<file path="src/rtl/vga_pkg.sv">
// Shared types and constants for the VGA test-pattern sequencer.
package vga_pkg;

    localparam int H_ACT_DEF = 1024;
    localparam int V_ACT_DEF = 768;

    typedef enum logic [2:0] {
        MODE_WHITE   = 3'd0,
        MODE_BARS    = 3'd1,
        MODE_GREY    = 3'd2,
        MODE_CHECKER = 3'd3,
        MODE_MOVBAR  = 3'd4
    } mode_e;

    localparam logic [23:0] RGB_WHITE   = 24'hFFFFFF;
    localparam logic [23:0] RGB_YELLOW  = 24'hFFFF00;
    localparam logic [23:0] RGB_CYAN    = 24'h00FFFF;
    localparam logic [23:0] RGB_GREEN   = 24'h00FF00;
    localparam logic [23:0] RGB_MAGENTA = 24'hFF00FF;
    localparam logic [23:0] RGB_RED     = 24'hFF0000;
    localparam logic [23:0] RGB_BLUE    = 24'h0000FF;
    localparam logic [23:0] RGB_BLACK   = 24'h000000;

    typedef logic [0:0] state_t;
    localparam state_t S_WAIT_SYNC = 1'b0;
    localparam state_t S_RUN       = 1'b1;

    // Colour-bar order, left to right: W,Y,C,G,M,R,B,K.
    function automatic logic [23:0] bar_colour(input logic [2:0] idx);
        case (idx)
            3'd0:    return RGB_WHITE;
            3'd1:    return RGB_YELLOW;
            3'd2:    return RGB_CYAN;
            3'd3:    return RGB_GREEN;
            3'd4:    return RGB_MAGENTA;
            3'd5:    return RGB_RED;
            3'd6:    return RGB_BLUE;
            default: return RGB_BLACK;
        endcase
    endfunction

endpackage

</file>
<file path="src/rtl/vga_pattern_gen.sv">
// Combinational pattern generator: (mode, x, y, frame) -> 24-bit {R,G,B}.
module vga_pattern_gen
    import vga_pkg::*;
#(
    parameter int H_ACT     = H_ACT_DEF,
    parameter int NUM_MODES = 5
) (
    input  logic [2:0]  mode,
    input  logic [10:0] x,
    input  logic        y_tile,
    input  logic [7:0]  frame,
    output logic [23:0] rgb
);

    // Bar width H_ACT/8 is assumed to be a power of two.
    localparam int         BAR_SHIFT  = $clog2(H_ACT / 8);
    localparam logic [3:0] MODE_LIMIT = 4'(NUM_MODES);

    logic [10:0] bar;
    logic [9:0]  bar_rel;

    always_comb begin
        bar     = x >> BAR_SHIFT;
        bar_rel = x[9:0] - {frame, 2'b00};
        rgb     = RGB_BLACK;
        if ({1'b0, mode} < MODE_LIMIT) begin
            case (mode)
                MODE_WHITE:   rgb = RGB_WHITE;
                MODE_BARS:    rgb = (bar < 11'd8) ? bar_colour(bar[2:0]) : RGB_BLACK;
                MODE_GREY:    rgb = {3{x[9:2]}};
                MODE_CHECKER: rgb = (x[6] ^ y_tile) ? RGB_WHITE : RGB_BLACK;
                MODE_MOVBAR:  rgb = (bar_rel < 10'd32) ? RGB_RED : RGB_BLACK;
                default:      rgb = RGB_BLACK;
            endcase
        end
    end

endmodule

</file>
<file path="src/rtl/vga_pattern_sequencer.sv">
// Test-pattern sequencer feeding the VGA timing block; tracks x/y and switches patterns on frame starts.
// Host handshake: a request transfers on any clock edge where MODE_REQ_VLD && MODE_REQ_RDY; RDY then stays low until the next frame start applies it.
module vga_pattern_sequencer
    import vga_pkg::*;
#(
    parameter int H_ACT           = H_ACT_DEF,
    parameter int V_ACT           = V_ACT_DEF,
    parameter int NUM_MODES       = 5,
    parameter int FRAMES_PER_MODE = 120
) (
    input  logic        VGA_CLK,
    input  logic        VGA_RST_N,
    input  logic        VGA_VSYNC,
    input  logic        VGA_IF_RGBEN,
    input  logic        AUTO_EN,
    input  logic [2:0]  MODE_REQ,
    input  logic        MODE_REQ_VLD,
    output logic        MODE_REQ_RDY,
    output logic [23:0] VGA_BUF_RGB,
    output logic [2:0]  CUR_MODE,
    output logic [15:0] FRAME_CNT,
    output logic        FRAME_START,
    output logic        ERR_OVERRUN,
    output logic [0:0]  DBG_STATE
);

    localparam int            CW         = (FRAMES_PER_MODE > 1) ? $clog2(FRAMES_PER_MODE) : 1;
    localparam logic [10:0]   H_LIM      = 11'(H_ACT);
    localparam logic [10:0]   V_LIM      = 11'(V_ACT);
    localparam logic [3:0]    MODE_LIMIT = 4'(NUM_MODES);
    localparam logic [2:0]    LAST_MODE  = 3'(NUM_MODES - 1);
    localparam logic [CW-1:0] CNT_LAST   = CW'(FRAMES_PER_MODE - 1);

    state_t        state;
    logic          vsync_q;
    logic          rgben_q;
    logic          frame_fall;
    logic          rgben_fall;
    logic [10:0]   x;
    logic [10:0]   y;
    logic [CW-1:0] mode_cnt;
    logic [2:0]    pend_mode;
    logic [2:0]    next_auto_mode;
    logic [23:0]   pix;

    assign frame_fall     = vsync_q & ~VGA_VSYNC;
    assign rgben_fall     = rgben_q & ~VGA_IF_RGBEN;
    assign next_auto_mode = (CUR_MODE >= LAST_MODE) ? 3'd0 : CUR_MODE + 3'd1;
    assign DBG_STATE      = state;

    vga_pattern_gen #(
        .H_ACT     (H_ACT),
        .NUM_MODES (NUM_MODES)
    ) u_gen (
        .mode   (CUR_MODE),
        .x      (x),
        .y_tile (y[6]),
        .frame  (FRAME_CNT[7:0]),
        .rgb    (pix)
    );

    always_ff @(posedge VGA_CLK or negedge VGA_RST_N) begin
        if (!VGA_RST_N) begin
            state        <= S_WAIT_SYNC;
            vsync_q      <= 1'b0;  // low so a VSYNC held low through reset is not taken as an edge
            rgben_q      <= 1'b0;
            x            <= '0;
            y            <= '0;
            mode_cnt     <= '0;
            pend_mode    <= '0;
            MODE_REQ_RDY <= 1'b1;
            VGA_BUF_RGB  <= '0;
            CUR_MODE     <= '0;
            FRAME_CNT    <= '0;
            FRAME_START  <= 1'b0;
            ERR_OVERRUN  <= 1'b0;
        end else begin
            vsync_q     <= VGA_VSYNC;
            rgben_q     <= VGA_IF_RGBEN;
            FRAME_START <= frame_fall;

            if (MODE_REQ_VLD && MODE_REQ_RDY) begin
                pend_mode    <= ({1'b0, MODE_REQ} >= MODE_LIMIT) ? 3'd0 : MODE_REQ;
                MODE_REQ_RDY <= 1'b0;
            end

            if (frame_fall) begin
                state     <= S_RUN;
                x         <= '0;
                y         <= '0;
                FRAME_CNT <= FRAME_CNT + 16'd1;
                // A pending host request outranks auto sequencing.
                if (!MODE_REQ_RDY) begin
                    CUR_MODE     <= pend_mode;
                    MODE_REQ_RDY <= 1'b1;
                    mode_cnt     <= '0;
                end else if (AUTO_EN) begin
                    if (mode_cnt == CNT_LAST) begin
                        CUR_MODE <= next_auto_mode;
                        mode_cnt <= '0;
                    end else begin
                        mode_cnt <= mode_cnt + CW'(1);
                    end
                end
            end else if (state == S_RUN) begin
                if (VGA_IF_RGBEN) begin
                    if (x >= H_LIM) ERR_OVERRUN <= 1'b1;
                    if (x != 11'h7FF) x <= x + 11'd1;
                end else if (rgben_fall) begin
                    x <= '0;
                    if (y >= V_LIM) ERR_OVERRUN <= 1'b1;
                    if (y != 11'h7FF) y <= y + 11'd1;
                end
            end

            VGA_BUF_RGB <= (state == S_RUN && VGA_IF_RGBEN) ? pix : 24'h000000;
        end
    end

endmodule

</file>
<file path="config.mk">
export PLATFORM = asap7
export DESIGN_NAME = vga_pattern_sequencer
export DESIGN_NICKNAME = d
export VERILOG_FILES = /design/src/rtl/vga_pkg.sv /design/src/rtl/vga_pattern_gen.sv /design/src/rtl/vga_pattern_sequencer.sv
export SDC_FILE = /design/constraint.sdc
export NUM_CORES = 1
export LEC_CHECK = 0
export BUFFER_PORTS_ARGS = -buffer_cell BUFx2_ASAP7_75t_R
export CAP_MARGIN = 10
export CORE_ASPECT_RATIO = 0.6
export CORE_MARGIN = 2
export CORE_UTILIZATION = 40
export CORNER = TC
export DETAILED_ROUTE_END_ITERATION = 6
export PLACE_DENSITY = 0.62
export SYNTH_ARGS = -nofsm -noshare
export SYNTH_HDL_FRONTEND = slang
export SYNTH_SLANG_ARGS = --single-unit
export TNS_END_PERCENT = 10
</file>
<file path="constraint.sdc">
# times in ps, capacitances in fF
create_clock -name VGA_CLK -period 440 [get_ports VGA_CLK]
set_clock_uncertainty 20 [all_clocks]
set_input_delay 44 -clock VGA_CLK [delete_from_list [all_inputs] [get_ports VGA_CLK]]
set_output_delay 44 -clock VGA_CLK [all_outputs]
set_load 2 [all_outputs]
</file>
<file path="asap7_excerpts/config.mk">
# Some lines of asap7/config.mk
# The design's config.mk overrides what is set with ?=.
export DONT_USE_CELLS          = *x1p*_ASAP7* *xp*_ASAP7*
export DONT_USE_CELLS          += SDF* ICG*
export PLACE_DENSITY ?= 0.60
export MIN_ROUTING_LAYER       ?= M2
export MIN_CLK_ROUTING_LAYER   ?= M4
export MAX_ROUTING_LAYER       ?= M7
</file>
<file path="asap7_excerpts/tech.lef">
# Some lines of asap7/lef/asap7_tech_1x_201209.lef
LAYER M2
  TYPE ROUTING ;
  DIRECTION HORIZONTAL ;
  WIDTH 0.018 ;
  PITCH 0.045 0.036 ;
END M2
LAYER M3
  TYPE ROUTING ;
  DIRECTION VERTICAL ;
  PITCH 0.036 ;
  WIDTH 0.018 ;
END M3
LAYER M4
  TYPE ROUTING ;
  DIRECTION HORIZONTAL ;
  PITCH 0.048 ;
  WIDTH 0.024 ;
END M4
LAYER M5
  TYPE ROUTING ;
  DIRECTION VERTICAL ;
  PITCH 0.048 ;
  WIDTH 0.024 ;
END M5
LAYER M6
  TYPE ROUTING ;
  DIRECTION HORIZONTAL ;
  PITCH 0.064 ;
  WIDTH 0.032 ;
END M6
LAYER M7
  TYPE ROUTING ;
  DIRECTION VERTICAL ;
  PITCH 0.064 ;
  WIDTH 0.032 ;
  TYPE ROUTING ;
  DIRECTION VERTICAL ;
END M7
# Some lines of asap7/lef/asap7sc7p5t_28_R_1x_220121a.lef
SITE asap7sc7p5t
  CLASS CORE ;
  SIZE 0.054 BY 0.270 ;
END asap7sc7p5t
</file>
<file path="asap7_excerpts/setRC.tcl">
# Some lines of asap7/setRC.tcl
# kohm/um and fF/um, for estimates until the routed wires are extracted.
set_layer_rc -layer M2 -resistance 4.62311E-02 -capacitance 1.84542E-01
set_layer_rc -layer M3 -resistance 3.63251E-02 -capacitance 1.53955E-01
set_layer_rc -layer M4 -resistance 2.03083E-02 -capacitance 1.89434E-01
set_layer_rc -layer M5 -resistance 1.93005E-02 -capacitance 1.71593E-01
set_layer_rc -layer M6 -resistance 1.18619E-02 -capacitance 1.76146E-01
set_layer_rc -layer M7 -resistance 1.25311E-02 -capacitance 1.47030E-01
set_wire_rc -signal -resistance 3.23151E-02 -capacitance 1.73323E-01
set_wire_rc -clock -resistance 5.13971E-02 -capacitance 1.44549E-01
</file>
<file path="asap7_excerpts/cells.lib">
/* An excerpt, not the whole library; the values are those that the flow read. It holds, for a
   selection of cell families, the type with the most instances after synthesis of the first run.
   Some cells of the worst setup path after layout of the first run are included. Some of that
   path's arcs have their delay table, in full. The other tables are samples, cut to their first
   index points. All files have the units and conditions of the first. Everything else is left out.
   */
/* asap7/lib/NLDM/asap7sc7p5t_INVBUF_RVT_TT_nldm_220122.lib.gz */
library (asap7sc7p5t_INVBUF_RVT_TT_nldm_211120) {
  delay_model : table_lookup;
  capacitive_load_unit (1,ff);
  leakage_power_unit : "1pW";
  time_unit : "1ps";
  voltage_unit : "1V";
  nom_temperature : 25;
  nom_voltage : 0.7;
  operating_conditions (PVT_0P7V_25C) {
    process : 1;
    temperature : 25;
    voltage : 0.7;
  }
  cell (INVx1_ASAP7_75t_R) {
    area : 0.04374;
    leakage_power () {
      value : 51.1588;
    }
    pin (Y) {
      direction : output;
      function : "!A";
      max_capacitance : 46.08;
    }
    pin (A) {
      direction : input;
      capacitance : 0.619928;
    }
  }
}
/* asap7/lib/NLDM/asap7sc7p5t_OA_RVT_TT_nldm_211120.lib.gz */
library (asap7sc7p5t_OA_RVT_TT_nldm_211120) {
  cell (OA21x2_ASAP7_75t_R) {
    area : 0.10206;
    leakage_power () {
      value : 177.822;
    }
    pin (Y) {
      direction : output;
      function : "(A1 * B) + (A2 * B)";
      max_capacitance : 92.16;
    }
    pin (A1) {
      direction : input;
      capacitance : 0.554684;
    }
    pin (A2) {
      direction : input;
      capacitance : 0.584891;
    }
    pin (B) {
      direction : input;
      capacitance : 0.572654;
    }
  }
}
/* asap7/lib/NLDM/asap7sc7p5t_SEQ_RVT_TT_nldm_220123.lib */
library (asap7sc7p5t_SEQ_RVT_TT_nldm_220123) {
  lu_table_template (delay_template_7x7) {
    variable_1 : input_net_transition;
    variable_2 : total_output_net_capacitance;
  }
  power_lut_template (passive_power_template_7x1) {
    variable_1 : input_transition_time;
  }
  cell (DFFASRHQNx1_ASAP7_75t_R) {
    area : 0.37908;
    leakage_power () {
      value : 288.555;
    }
    pin (QN) {
      direction : output;
      function : "IQN";
      max_capacitance : 46.08;
      timing () {
        related_pin : "CLK";
        timing_sense : non_unate;
        timing_type : rising_edge;
        cell_fall (delay_template_7x7) {
          index_1 ("5, 10, 20, 40, 80, 160, 320");
          index_2 ("0.72, 1.44, 2.88, 5.76, 11.52, 23.04, 46.08");
          values ( \
            "52.3163, 58.133, 67.2161, 80.6453, 102.26, 141.037, 216.121", \
            "54.0278, 59.8579, 68.9454, 82.3745, 103.994, 142.767, 217.848", \
            "57.3852, 63.2169, 72.3062, 85.7377, 107.359, 146.133, 221.215", \
            "63.0432, 68.8819, 77.9739, 91.4094, 113.046, 151.79, 226.828", \
            "71.2421, 77.1001, 86.1947, 99.6339, 121.274, 160.028, 235.072", \
            "82.509, 88.3227, 97.4044, 110.844, 132.466, 171.227, 246.26", \
            "97.6352, 103.419, 112.47, 125.896, 147.549, 186.348, 261.403" \
          );
        }
      }
    }
    pin (CLK) {
      direction : input;
      capacitance : 0.462899;
      internal_power () {
        when : "(!D * !RESETN * !SETN * !QN)";
        rise_power (passive_power_template_7x1) {
          index_1 ("5, 10");
          values ( \
            "0.267014, 0.264108" \
          );
        }
      }
    }
    pin (D) {
      direction : input;
      capacitance : 0.561679;
    }
    pin (RESETN) {
      direction : input;
      capacitance : 0.73979;
    }
    pin (SETN) {
      direction : input;
      capacitance : 1.07945;
    }
    ff (IQN,IQNN) {
      clear : "!SETN";
      clocked_on : "CLK";
      next_state : "!D";
      preset : "!RESETN";
    }
  }
}
/* asap7/lib/NLDM/asap7sc7p5t_SIMPLE_RVT_TT_nldm_211120.lib.gz */
library (asap7sc7p5t_SIMPLE_RVT_TT_nldm_211120) {
  lu_table_template (delay_template_7x7_x1) {
    variable_1 : input_net_transition;
    variable_2 : total_output_net_capacitance;
  }
  cell (NAND2x1_ASAP7_75t_R) {
    area : 0.08748;
    pin (Y) {
      direction : output;
      function : "(!A) + (!B)";
      max_capacitance : 46.08;
      timing () {
        related_pin : "B";
        timing_sense : negative_unate;
        timing_type : combinational;
        cell_fall (delay_template_7x7_x1) {
          index_1 ("5, 10, 20, 40, 80, 160, 320");
          index_2 ("0.72, 1.44, 2.88, 5.76, 11.52, 23.04, 46.08");
          values ( \
            "6.5223, 8.65977, 12.8212, 21.0656, 37.5115, 70.413, 136.198", \
            "8.14373, 10.2745, 14.4145, 22.6994, 39.1016, 72.107, 137.834", \
            "10.2158, 13.1088, 17.7457, 25.9856, 42.3784, 75.3163, 141.036", \
            "12.9037, 16.8992, 23.1671, 32.7547, 49.335, 82.1571, 147.899", \
            "15.9811, 21.3879, 30.0204, 43.0511, 62.8081, 95.4389, 161.352", \
            "19.2702, 26.6206, 38.4652, 56.308, 82.4591, 122.475, 188.335", \
            "21.6028, 31.7518, 47.6553, 72.2157, 108.6, 161.703, 241.635" \
          );
        }
      }
    }
    pin (A) {
      direction : input;
      capacitance : 0.990183;
    }
    pin (B) {
      direction : input;
      capacitance : 0.990331;
    }
  }
}
</file>
# Yosys cells after proc, flatten, opt, wreduce, memory -nomap -nowiden

Cells that the tools add are included.

Equality and inequality tests: 18
$lt $le $gt $ge: 7
Reduce and logical (&&, ||, !) cells: 15
Bitwise gates (word level): 6
Mux-type cells: 32
Multiply operators: 0
Add/subtract/negate cells: 6
Shift operators: 0
Div/mod/pow operators: 0

Operator list:

| operator              | number |
|---|---|
| $pmux 24 s7           | 1 |
| $mux 24               | 5 |
| $pmux 24 s5           | 1 |
| $mux 11               | 10 |
| $add 11x1->11 const B | 2 |
| $ne 11x11->1 const B  | 2 |
| $mux 7                | 3 |
| $add 16x1->16 const B | 1 |
| $mux 3                | 5 |
| $eq 3x2->1 const B    | 4 |
| $eq 3x3->1 const B    | 4 |
| $ge 11x10->1 const B  | 1 |
| $ge 11x11->1 const B  | 1 |
| $lt 10x6->1 const B   | 1 |
| $reduce_bool 2->1     | 5 |
| $sub 10x10->10        | 1 |
| $add 7x1->7 const B   | 1 |
| $eq 7x7->1 const B    | 1 |
| $mux 1                | 7 |
| $eq 3x1->1 const B    | 2 |
| $ge 3x3->1 const B    | 2 |
| $logic_not 3->1       | 2 |
| $ne 2x1->1 const B    | 3 |
| $reduce_and 3->1      | 2 |
| 13 further kinds      | 17 |

RAM bits: 0
Input port bits: 9
Word-level logic and storage cells: 97
Memories kept: 0
Bits in registers: 81
Latch bits: 0
Memory bits (read-only): 0

# Depth between registers and ports, before layout

Gate-level depths: netlist of the first run.

Depth in word-level cells: 6
Depth in mapped cells: 10

# By module

A second synthesis of the first run with hierarchy kept.

Cells, all modules: 459
Area, all modules: 65.289 um^2

Modules (own cells, without submodules):

| module                | area an instance (um^2) | seq. area each (um^2) | cells an instance | times used |
|---|---|---|---|---|
| vga_pattern_sequencer | 55.054                  | 30.705                | 362               | 1 |
| vga_pattern_gen       | 10.235                  | 0.000                 | 97                | 1 |

# Worst setup path before layout of the first run

Ideal clock, no wire load.

Path type: register -> register
Start point: register FRAME_CNT[1]
End point: register FRAME_CNT[15]
Stages on the path, launching flop included: 9
Period minus slack after synthesis: 404.0 ps
Required time: 393.8 ps
Slack: 36.0 ps
Arrival time: 357.8 ps
Cells stage by stage: DFFASRHQNx1 > INVx1 > AND5x2 > NAND2x1 > OR4x1 > OR3x1 > OR4x1 > OR3x1 > XNOR2x1

Word-level cells in the longest chain between the ends: 1

Ends and longest elaborated chain:

| what                     | line                        | RTL |
|---|---|---|
| start: declaration       | vga_pattern_sequencer.sv:21 | `output logic [15:0] FRAME_CNT,` |
| start signal: assignment | vga_pattern_sequencer.sv:91 | `FRAME_CNT <= FRAME_CNT + 16'd1;` |
| $add 16x1->16            | vga_pattern_sequencer.sv:91 |  |

Every way passes these cells.
A chain may end at the register's enable or synchronous reset.

# Worst setup path in the final report of the first run

Start point: register vsync_q
End point: register FRAME_CNT[15]

Word-level cells in the longest chain between the ends: 1

Ends and longest elaborated chain:

| what                     | line                        | RTL |
|---|---|---|
| start: declaration       | vga_pattern_sequencer.sv:35 | `logic vsync_q;` |
| start signal: assignment | vga_pattern_sequencer.sv:65 | `vsync_q <= 1'b0;` |
| start signal: assignment | vga_pattern_sequencer.sv:78 | `vsync_q <= VGA_VSYNC;` |
| $and 1x1->1              | vga_pattern_sequencer.sv:46 | `assign frame_fall = vsync_q & ~VGA_VSYNC;` |
| net frame_fall           | vga_pattern_sequencer.sv:37 | `logic frame_fall;` |

The timed path passes the listed nets, and every way through them passes these cells.

# Cells and area after synthesis of the first run, for the excerpt's cell types

Cells by type:

| cell                          | number | area of all instances (um^2) |
|---|---|---|
| DFFASRHQNx1                   | 81     | 30.705 |
| INVx1                         | 65     | 2.843 |
| OA21x2                        | 33     | 3.368 |
| NAND2x1                       | 16     | 1.400 |
| types not in the excerpt (30) | 211    | 22.759 |
| all cells                     | 406    | 61.076 |

# Slew, load and delay along the final worst setup path of the first run

Extracted parasitics: loads include the wires, and delays are computed at the effective capacitance, not at the whole load.

Path type: register -> register
Clock arrival at the launching flip-flop: 64.2 ps

Arc by arc:

| cell        | pins    | transitions | wire delay to the input (ps) | input slew (ps) | fanout | output load (fF) | arc delay (ps) |
|---|---|---|---|---|---|---|---|
| DFFASRHQNx1 | CLK->QN | rise->fall  | 0.0                          | 25.7            | 2      | 1.92             | 67.7 |
| OR2x6       | A->Y    | fall->fall  | 0.2                          | 31.9            | 13     | 11.58            | 40.5 |
| INVx5       | A->Y    | fall->rise  | 0.4                          | 22.5            | 2      | 1.80             | 9.5 |
| AND5x2      | E->Y    | rise->rise  | 0.2                          | 10.0            | 2      | 2.24             | 42.7 |
| NAND2x1     | B->Y    | rise->fall  | 0.3                          | 20.1            | 2      | 1.87             | 14.5 |
| OR4x1       | D->Y    | fall->fall  | 0.2                          | 19.4            | 3      | 2.38             | 47.7 |
| OR3x1       | C->Y    | fall->fall  | 0.3                          | 26.8            | 4      | 3.16             | 42.8 |
| OR4x1       | D->Y    | fall->fall  | 0.3                          | 29.1            | 3      | 2.54             | 50.1 |
| OR3x1       | C->Y    | fall->fall  | 0.3                          | 27.4            | 2      | 2.15             | 39.0 |
| XNOR2x1     | B->Y    | fall->rise  | 0.1                          | 22.4            | 1      | 0.59             | 13.8 |

Arrival time: 434.9 ps
Required time: 467.8 ps
Slack: 32.9 ps

==> key figures, run 1 <==
Global routing
  – Total GRT Usage: 0.05268
  – GRT overflow: 0
  – Largest net degree at the start of global routing: 45
  – Vias in the first global route: 3638
  – First-pass GRT wire length: 1861 microns

Worst setup path
  – Arrival time at the worst endpoint: 435 ps
  – Setup crit start kind: flop
  – CP max stage cell: DFFASRHQNx1
  – CP Cell Sequence: OR2x6 -> INVx5 -> AND5x2 -> NAND2x1 -> OR4x1 -> OR3x1 -> OR4x1 -> OR3x1 -> XNOR2x1
  – Crit Path Class: flop to flop
  – Critical Path RT: 468 ps
  – Crit. End Element: flop
  – Crit path max-delay family: simple AND/OR/NAND/NOR gates
  – Flop-to-flop setup slack: 33 ps
  – Slowest stage delay, CP: 68 ps
  – Buf/Inv on CP: 1
  – CP max FO: 13

Clock network
  – # Post-CTS Setup Buffers: 0
  – Num Clock Sinks: 81
  – Level count of the clock H-tree: 3
  – Worst-Skew Late Latency: 65 ps
  – CTS tree: built
  – CTS buffer count: 9
  – Clk slew on worst S/H paths: 26 ps
  – Clock Tree Root: BUFx4
  – CTS max path bufs: 2

Run
  – Max-cap check violation count: 0

Min path
  – HP Class: primary input to asynchronous set/reset pin

Logic synthesis
  – Yosys cell types: 34
  – Yosys top cell area share: 0.5027
  – Synth top cells by count: DFFASRHQNx1, INVx1, OA21x2, OR3x1, AND2x2
  – Yosys warning total: 1
  – Synth Instances: 406
  – Ys async rst share: 1.000
  – Seq cells post-synth: 81
  – Ys flop type: DFFASRHQNx1
  – Dominant cells by area after synthesis: DFFASRHQNx1, XNOR2x2, OA21x2
  – Syn avg cell area: 0.1504 sq um
  – Netlist Area Pre-Place: 61.08 sq um
  – Most frequent cell after synthesis: DFFASRHQNx1
  – Largest area contributor in the netlist: DFFASRHQNx1
  – Seq/Total Area, Yosys: 0.5027

Power
  – Leakage: 52.73 nW
  – IR drop worst, VDD: 2.814 mV
  – Power Dens Cells: 9507 nW/um^2

Floorplan
  – Die span in y: 13.57 microns
  – Core box area: 145.7 sq um
  – Starting Density: 0.4191
  – I/O pin count: 56
  – Die W: 19.95 microns
  – Core Rows: 34
  – Die ar.: 270.8 sq um

STA
  – Final hold violations: 1
  – Fmax: 2456 MHz
  – Worst-margin pin slew: 223.1 ps
  – Hold Slack: -0.4451 ps
  – RSZ-0062 raised after global routing: false
  – Relative slew slack: 0.3029
  – Final min period: 407.1 ps
  – Fin crit share: 0.9252
  – Max Transition Viols Final: 0
  – Post-Route Setup TNS: 0 ps
  – # setup viols final: 0

Place
  – Inst Count DP: 604
  – Placer congestion estimate: 0.5336
  – Hpwl dp: 894.6 microns
  – Port Buffer Count: 55

Detailed routing
  – Drt wl/cell: 1.825 microns
  – Post-route antenna net violation count: 0
  – Via density: 6.261
  – Drt drc: 0
  – DR WL M3: 489 microns
  – DR vias: 3976
  – Final wirelength: 1159 microns
  – WL M4: 96 microns
  – Iter 0 DRT Violations: 144
  – M2 Wirelength: 542 microns
  – Drt pass-1 iters: 2

Layout
  – Nets: 571
  – Antenna cells: 0
  – Fill cells: 772
  – Cell Count, Final, Fillers Out: 635
  – Share of layout cells above drive strength 1: 0.3721
  – P&R area growth vs syn: 20.10%

Outcome
  – Run status: finished with violations
  – Violated checks: hold timing
## metal layers
metal | up-vias | track usage | share of wire
M1 | 1547 | - | -
M2 | 2209 | 0.1351 | 0.47
M3 | 184 | 0.09003 | 0.42
M4 | 36 | 0.02043 | 0.083
M5 | 0 | 0.01316 | 0.027
M6 | 0 | 0 | 0
M7 | - | 0 | 0
## sequential cells by signal (all words and copies together) (netlist names)
| signal | cells |
|---|---|
| pend_mode | 3 |
| ERR_OVERRUN | 1 |
| CUR_MODE | 3 |
| VGA_BUF_RGB | 24 |
| MODE_REQ_RDY | 1 |
| rgben_q | 1 |
| FRAME_CNT | 16 |
| mode_cnt | 7 |
| FRAME_START | 1 |
| y | 11 |
| vsync_q | 1 |
| DBG_STATE | 1 |
| x | 11 |
## report_power, final
group	internal (W)	switching (W)	total, W
sequential	0.000231	0.0000409	0.000272
clock	0.0000544	0.0000796	0.000134
combinational	0.000146	0.000145	0.000292
## path summary, 6_finish.rpt
kind                                             endpoint  cells past startpoint                    start
worst min-delay path             pend_mode[2]$_DFFE_PN0P_                      2                VGA_RST_N
max in group asynchronous       VGA_BUF_RGB[23]$_DFF_PN0_                      3                VGA_RST_N
worst min register to register    ERR_OVERRUN$_DFFE_PN0P_                      1  ERR_OVERRUN$_DFFE_PN0P_
worst max-delay path            FRAME_CNT[15]$_DFFE_PN0P_                      9        vsync_q$_DFF_PN0_
worst max register to register  FRAME_CNT[15]$_DFFE_PN0P_                      9        vsync_q$_DFF_PN0_
min in group VGA_CLK               MODE_REQ_RDY$_DFF_PN1_                      4             MODE_REQ_VLD
## placed cells by master, fill, tap and decap left out, drive strengths merged, types with 3 or more instances in the layout
cell type  netlist  final
TIEHI            1     81
AO21            11     11
DFFASRHQN       81     81
AND3            17     17
XOR2             8      8
OA211            3      3
AO221            5      5
OR3             27     27
NOR2            12     12
AND4             4      4
XNOR2           24     24
MAJ              3      3
BUF             16     92
OAI21           19     19
OA21            33     33
OR5              3      3
OR2             15     15
INV             67     71
NAND2           16     16
AND2            24     24
OR4              7      7
## worst register-to-register path, delay by kind of cell, from the launching register on
kind                      cells  stage delay [ps]
and+or+nand+nor               7              279
DFF                           1               68
xor gates and xnor gates      1               14
buffers and inverters         1               10
## cell type report
| class | instances | area, sq um | area share |
|---|---|---|---|
| Clock buffer | 11 | 1.196 | 0.01630 |
| Sequential cell | 81 | 30.71 | 0.4186 |
| Timing Repair Buffer | 81 | 6.124 | 0.08348 |
| Clock inverter | 5 | 0.6561 | 0.008945 |
| Tie cell | 81 | 3.543 | 0.04830 |
| Multi-Input combinational cell | 241 | 26.14 | 0.3564 |
| Inverter | 67 | 3.003 | 0.04095 |
| Tap cell | 68 | 1.983 | 0.02703 |
## logic make-up after synthesis
group | count (synthesis) | synth area share
AOI/OAI and AO/OA | 77 | 0.1408
xor gates and xnor gates | 32 | 0.08427
adders and majority gates | 3 | 0.006445
buffers and inverters | 83 | 0.06851
DFF | 81 | 0.5027
other | 1 | 0.0007162
and+or+nand+nor | 129 | 0.1965
## through the flow
step                      cell area [sq um]  worst slack (ps)   power, W    util  hold slack, ps
after floorplan                       64.57             36.03  0.0004949       -          -2.668
after global placement                70.41             35.42  0.0005658  0.4831           33.04
after detailed placement              70.41             32.26  0.0005691  0.4831           33.29
after CTS                             73.35             31.43  0.0007043  0.5033           2.594
after global routing                  73.35             17.98  0.0007281  0.5033           2.803
final                                 73.35             32.90  0.0006974  0.5033         -0.4451
## repair_timing
item | 4_1_cts | 5_1_grt
resized for setup | 0 | 0
endpoints found under the setup margin | 0 | 0
hold endpoints to repair | 24 | 0
hold buffers | 15 | 0
No activity file was read; power rests on OpenSTA's default activity.
==> run 2: changes to the inputs <==
--- a/config.mk
+++ b/config.mk
@@ -11,6 +11,7 @@
 export CORE_MARGIN = 2
 export CORE_UTILIZATION = 40
 export CORNER = TC
+export CTS_BUF_LIST = BUFx16f_ASAP7_75t_R
 export DETAILED_ROUTE_END_ITERATION = 6
 export PLACE_DENSITY = 0.62
 export SYNTH_ARGS = -nofsm -noshare
==> constraint.sdc (replaced) <==
# times in ps, capacitances in fF
create_clock -name VGA_CLK -period 440 [get_ports VGA_CLK]
set_clock_uncertainty 20 [all_clocks]
set_input_delay 110 -clock VGA_CLK [delete_from_list [all_inputs] [get_ports VGA_CLK]]
set_output_delay 110 -clock VGA_CLK [all_outputs]
set_load 2 [all_outputs]
==> run 2 against run 1 <==
Against the previous run: routed wire length grew 1.3%; register-to-register slack improved by 13 ps; the flow now finishes without violations; first-iteration DRC count shrank 42%; final cell count is 1.7% lower; flip-flop and latch count stayed put; sequential share of layout area decreased by 0.52 points; worst setup slack improved by 12 ps; clock-buffer cell count is 2 lower.
==> key figures, run 2 (synthesis results as in run 1) <==
Worst setup path
  – Critical Path RT: 448 ps (-20 ps)
  – Worst R2R Path Depth: 8 (-1)
  – Setup crit start kind: primary input
  – Arrival time at the worst endpoint: 402 ps (-33 ps)
  – R2R Path Start: FRAME_CNT[2]$_DFFE_PN0P_
  – Slowest stage delay, CP: 46 ps (-22 ps)
  – Critical Path Source: VGA_VSYNC
  – Crit Path Class: primary input to flop
  – CP max FO: 3 (-10)
  – CP Cell Sequence: BUFx2 -> OR2x6 -> INVx5 -> AND5x2 -> NAND2x2 -> OR4x1 -> OR3x1 -> OR4x1 -> BUFx3 -> OAI21x1 -> AND2x2
  – R2r endpoint: VGA_BUF_RGB[22]$_DFF_PN0_
  – Crit. End Element: flop
  – Flop-to-flop setup slack: 45 ps (+13 ps)
  – CP max stage cell: OR4x1
  – CP dominant cell by count: OR4x1
  – Worst setup endpoint: FRAME_CNT[14]$_DFFE_PN0P_

Layout
  – Share of layout cells above drive strength 1: 0.3597 (-0.01242)
  – Regs by FF count: VGA_BUF_RGB: 24 flops, FRAME_CNT: 16 flops
  – Number of flip-flops in the largest register: 24 (unchanged)
  – Top reg by flops: VGA_BUF_RGB
  – Cell Count, Final, Fillers Out: 624 (-1.7%)
  – P&R area growth vs syn: 21.60%
  – Cell area after layout: 74.27 sq um (+1.3%)
  – Antenna cells: 0 (unchanged)
  – Most frequent cells in the layout: DFFASRHQNx1, TIEHIx1, INVx1
  – Nets: 560 (-1.9%)

Floorplan
  – Starting Density: 0.4191 (unchanged)
  – Die W: 19.95 microns (unchanged)
  – Core Rows: 34 (unchanged)
  – Core box area: 145.7 sq um (unchanged)
  – I/O pin count: 56 (unchanged)
  – Die ar.: 270.8 sq um (unchanged)
  – Die span in y: 13.57 microns (unchanged)

STA
  – RSZ-0062 raised after global routing: false
  – Final hold violations: 0 (-1)
  – Fmax: 2534 MHz (+3.2%)
  – Post-Route Setup TNS: 0 ps (unchanged)
  – Worst-margin pin slew: 90.41 ps (-132.6 ps)
  – Max Transition Viols Final: 0 (unchanged)
  – Final min period: 394.7 ps (-12.43 ps)
  – Fin crit share: 0.8970 (-0.02826)
  – Relative slew slack: 0.7175 (+0.4145)
  – # setup viols final: 0 (unchanged)

Power
  – Leakage: 55.71 nW (+5.7%)
  – Power Dens Cells: 10820 nW/um^2 (+14%)
  – IR drop worst, VDD: 4.188 mV (+49%)

Place
  – Placer congestion estimate: 0.5398 (+1.2%)
  – Post-Place Cell Area: 70.82 sq um (+0.58%)
  – Hpwl dp: 910.8 microns (+1.8%)
  – Port Buffer Count: 55 (unchanged)
  – Inst Count DP: 608 (+0.66%)

Global routing
  – Largest net degree at the start of global routing: 39 (-13%)
  – Vias in the first global route: 3661 (+0.63%)
  – GRT overflow: 0 (unchanged)
  – First-pass GRT wire length: 1893 microns (+1.7%)
  – Total GRT Usage: 0.05352 (+0.0008438)

Clock network
  – Clock Tree Root: BUFx16f
  – Worst-Skew Late Latency: 49 ps (-16 ps)
  – CTS Hold Bufs: 0 (-15)
  – CTS buffer count: 9 (unchanged)
  – CTS max path bufs: 2 (unchanged)
  – Num Clock Sinks: 81 (unchanged)
  – Level count of the clock H-tree: 3 (unchanged)
  – # resized after CTS: 0 (unchanged)
  – CTS tree: built
  – # Post-CTS Setup Buffers: 0 (unchanged)
  – Clk slew on worst S/H paths: 12 ps (-13 ps)

Detailed routing
  – WL M4: 98 microns (+2.1%)
  – DR vias: 4000 (+0.60%)
  – Drt wl/cell: 1.881 microns (+3.1%)
  – Drt drc: 0 (unchanged)
  – Via density: 6.410 (+2.4%)
  – Drt pass-1 iters: 4 (+2)
  – DR WL M3: 506 microns (+3.5%)
  – Post-route antenna net violation count: 0 (unchanged)
  – Final wirelength: 1174 microns (+1.3%)
  – Iter 0 DRT Violations: 83 (-42%)
  – M2 Wirelength: 548 microns (+1.1%)

Outcome
  – Run status: finished, final reports clean

Min path
  – Hold path startpoint: ERR_OVERRUN$_DFFE_PN0P_
  – HP Class: flop to flop

Run
  – Max-cap check violation count: 0 (unchanged)
==> run 2: cell count changes in the layout (fill, tap and decap cells not counted), sizes merged <==
cell	change
BUF	-13
INV	+3
CKINVDC	-1
==> run 2: through the flow <==
step	setup slack, ps	hold WS, ps	total power, W	utilization
2_1_floorplan	0.09914	33.69	0.0004955	-
3_3_place_gp	-1.295	36.30	0.0005634	0.4859
3_5_place_dp	-3.955	35.75	0.0005667	0.4859
4_1_cts	43.07	36.81	0.0008106	0.5096
5_1_grt	33.41	38.62	0.0008332	0.5096
6_report	45.33	36.51	0.0008038	0.5096
==> run 2: routing by layer <==
| layer | up-vias | global-route usage | share of wire |
|---|---|---|---|
| M2 | 2258 | 0.1408 | 0.47 |
| M6 | 0 | 0 | 0 |
| M1 | 1524 | - | - |
| M3 | 188 | 0.09104 | 0.43 |
| M4 | 30 | 0.01944 | 0.083 |
| M7 | - | 0 | 0 |
| M5 | 0 | 0.01105 | 0.018 |
==> run 2: final cells by class <==
type                            instances  area, sq um
Multi-Input combinational cell        241        26.20
Clock buffer                            9        2.887
Timing Repair Buffer                   70        5.380
Tap cell                               68        1.983
Sequential cell                        81        30.71
Inverter                               67        3.003
Tie cell                               81        3.543
Clock inverter                          7       0.5686
Fill cell                             746        71.47
==> run 2: report_power, final <==
part           internal (W)  switching, W  leakage (nW)
sequential         0.000233     0.0000448          12.7
clock              0.000147     0.0000963          5.24
combinational      0.000141      0.000141          37.7
total              0.000522      0.000282          55.7
==> run 2: worst max-delay path, delay by kind of cell <==
family          cells  cell delay, ps
buf+inv             3              48
simple gates        7             231
compound gates      1              11
==> run 2: worst min-delay path by stage <==
stage	slack, ps	cells past startpoint	endpoint
after floorplan	34	1	ERR_OVERRUN$_DFFE_PN0P_
after CTS	37	1	ERR_OVERRUN$_DFFE_PN0P_
after global routing	39	1	ERR_OVERRUN$_DFFE_PN0P_
after global placement	36	1	ERR_OVERRUN$_DFFE_PN0P_
after detailed placement	36	1	ERR_OVERRUN$_DFFE_PN0P_
final	37	1	ERR_OVERRUN$_DFFE_PN0P_
==> run 3: changes to the inputs <==
--- a/config.mk
+++ b/config.mk
@@ -13,7 +13,7 @@
 export CORNER = TC
 export CTS_BUF_LIST = BUFx16f_ASAP7_75t_R
 export DETAILED_ROUTE_END_ITERATION = 6
-export PLACE_DENSITY = 0.62
+export PLACE_DENSITY = 0.68
 export SYNTH_ARGS = -nofsm -noshare
 export SYNTH_HDL_FRONTEND = slang
 export SYNTH_SLANG_ARGS = --single-unit
==> run 3 against run 2 <==
Against the previous run: sequential share of layout area shrank 0.24 points; worst setup slack got worse by 2.2 ps; critical path depth down 2; via count increased by 0.88%; hold slack worse by 0.81 ps; combinational power hardly changed; global-route usage is essentially flat; clock power is 2% higher; fmax down 0.55%; critical endpoint unchanged.
==> key figures, run 3 (synthesis results as in run 1) <==
Worst setup path
  – CP max stage cell: DFFASRHQNx1
  – R2R Path Start: FRAME_CNT[1]$_DFFE_PN0P_
  – Critical Path RT: 449 ps (about the same)
  – R2r endpoint: FRAME_CNT[14]$_DFFE_PN0P_
  – Flop-to-flop setup slack: 43 ps (-2 ps)
  – Slowest stage delay, CP: 80 ps (+34 ps)
  – CP dominant cell by count: OR4x1
  – Worst R2R Path Depth: 9 (+1)
  – Arrival time at the worst endpoint: 406 ps (+4 ps)
  – CP max FO: 5 (+2)
  – Crit. End Element: flop
  – Worst setup endpoint: FRAME_CNT[14]$_DFFE_PN0P_
  – Setup crit start kind: flop
  – CP Cell Sequence: INVx1 -> AND5x2 -> NAND2x2 -> OR4x1 -> OR3x1 -> OR4x1 -> BUFx3 -> OAI21x1 -> AND2x2
  – Crit Path Class: flop to flop
  – Critical Path Source: FRAME_CNT[1]$_DFFE_PN0P_

Clock network
  – CTS Hold Bufs: 0 (unchanged)
  – Clk slew on worst S/H paths: 13 ps (about the same)
  – # Post-CTS Setup Buffers: 0 (unchanged)
  – Num Clock Sinks: 81 (unchanged)
  – CTS max path bufs: 2 (unchanged)
  – CTS buffer count: 9 (unchanged)
  – Clock Tree Root: BUFx16f
  – Worst-Skew Late Latency: 49 ps (about the same)
  – CTS tree: built
  – # resized after CTS: 0 (unchanged)
  – Level count of the clock H-tree: 3 (unchanged)

Place
  – Port Buffer Count: 55 (unchanged)
  – Post-Place Cell Area: 70.93 sq um (+0.16%)
  – Placer congestion estimate: 0.5388 (-0.19%)
  – Hpwl dp: 919.3 microns (+0.93%)

Detailed routing
  – Post-route antenna net violation count: 0 (unchanged)
  – Via density: 6.446 (+0.55%)
  – DR WL M3: 497 microns (-1.8%)
  – M2 Wirelength: 522 microns (-4.7%)
  – Drt wl/cell: 1.855 microns (-1.4%)
  – Iter 0 DRT Violations: 85 (+2.4%)
  – WL M4: 112 microns (+14%)
  – Drt drc: 0 (unchanged)
  – Final wirelength: 1161 microns (-1.1%)
  – Drt pass-1 iters: 3 (-1)
  – DR vias: 4035 (+0.88%)

Global routing
  – Vias in the first global route: 3688 (+0.74%)
  – GRT overflow: 0 (unchanged)
  – First-pass GRT wire length: 1890 microns (-0.16%)
  – Total GRT Usage: 0.05344 (-0.00008750)
  – Largest net degree at the start of global routing: 33 (-15%)

Power
  – Leakage: 56.09 nW (+0.67%)
  – IR drop worst, VDD: 4.919 mV (+17%)
  – Power Dens Cells: 10870 nW/um^2 (+0.46%)

Layout
  – Top reg by flops: VGA_BUF_RGB
  – Share of layout cells above drive strength 1: 0.3638 (+0.004087)
  – Antenna cells: 0 (unchanged)
  – Regs by FF count: VGA_BUF_RGB: 24 flops, FRAME_CNT: 16 flops
  – P&R area growth vs syn: 22.32%
  – Number of flip-flops in the largest register: 24 (unchanged)
  – Nets: 562 (+0.36%)
  – Most frequent cells in the layout: DFFASRHQNx1, TIEHIx1, INVx1
  – Cell area after layout: 74.71 sq um (+0.59%)

Outcome
  – Run status: finished, final reports clean

Floorplan
  – Core Rows: 34 (unchanged)
  – Die ar.: 270.8 sq um (unchanged)
  – Starting Density: 0.4191 (unchanged)
  – I/O pin count: 56 (unchanged)
  – Die span in y: 13.57 microns (unchanged)
  – Die W: 19.95 microns (unchanged)
  – Core box area: 145.7 sq um (unchanged)

STA
  – Max Transition Viols Final: 0 (unchanged)
  – Final hold violations: 0 (unchanged)
  – Final min period: 396.9 ps (+2.194 ps)
  – Fin crit share: 0.9020 (+0.004987)
  – Relative slew slack: 0.5672 (-0.1503)
  – Hold Slack: 35.70 ps (-0.8102 ps)
  – Worst-margin pin slew: 138.5 ps (+48.10 ps)
  – Fmax: 2520 MHz (-0.55%)
  – RSZ-0062 raised after global routing: false
  – # setup viols final: 0 (unchanged)

Min path
  – HP Class: flop to flop

Run
  – Max-cap check violation count: 0 (unchanged)
-- run 3: per-stage QoR --
| stage | setup TNS (ps) | util | std cells | total power (W) | setup WS [ps] |
|---|---|---|---|---|---|
| after global routing | 0 | 0.5126 | 626 | 0.0008420 | 33.05 |
| after floorplan | 0 | - | 486 | 0.0004955 | 0.09914 |
| after global placement | -2.602 | 0.4867 | 610 | 0.0005631 | -1.408 |
| final | 0 | 0.5126 | 626 | 0.0008122 | 43.14 |
| after CTS | 0 | 0.5126 | 626 | 0.0008171 | 40.25 |
| after detailed placement | -6.404 | 0.4867 | 610 | 0.0005679 | -3.620 |
-- run 3: cell type report --
type                            instances  area (sq um)
Clock buffer                            9         2.887
Clock inverter                          7        0.8894
Fill cell                             759         71.03
Inverter                               67         3.003
Multi-Input combinational cell        241         26.20
Sequential cell                        81         30.71
Tap cell                               68         1.983
Tie cell                               81         3.543
Timing Repair Buffer                   72         5.497
-- run 3: how the worst min path moves through the flow --
stage                                   end  depth (start not counted)                    start  slack, ps
finish              ERR_OVERRUN$_DFFE_PN0P_                          1  ERR_OVERRUN$_DFFE_PN0P_         36
global route        ERR_OVERRUN$_DFFE_PN0P_                          1  ERR_OVERRUN$_DFFE_PN0P_         38
CTS                 ERR_OVERRUN$_DFFE_PN0P_                          1  ERR_OVERRUN$_DFFE_PN0P_         36
detailed placement  ERR_OVERRUN$_DFFE_PN0P_                          1  ERR_OVERRUN$_DFFE_PN0P_         36
global placement    ERR_OVERRUN$_DFFE_PN0P_                          1  ERR_OVERRUN$_DFFE_PN0P_         36
floorplan           ERR_OVERRUN$_DFFE_PN0P_                          1  ERR_OVERRUN$_DFFE_PN0P_         34
-- run 3: layer usage --
layer	track usage	part of all wire	vias to the layer above
M3	0.09397	0.43	199
M7	0	0	-
M2	0.1304	0.45	2274
M6	0	0	0
M5	0.01286	0.024	0
M4	0.02521	0.096	33
M1	-	-	1529
-- run 3: critical path, delay by kind of cell (launching register included) --
kind | cells | cell delay [ps]
buffers and inverters | 2 | 61
AO/OA/AOI/OAI | 1 | 11
AND/OR/NAND/NOR | 6 | 204
flip-flops | 1 | 80
-- run 3: power breakdown --
part	internal, W	switching [W]
logic	0.000141	0.000143
clock network	0.000149	0.000100
registers	0.000233	0.0000449
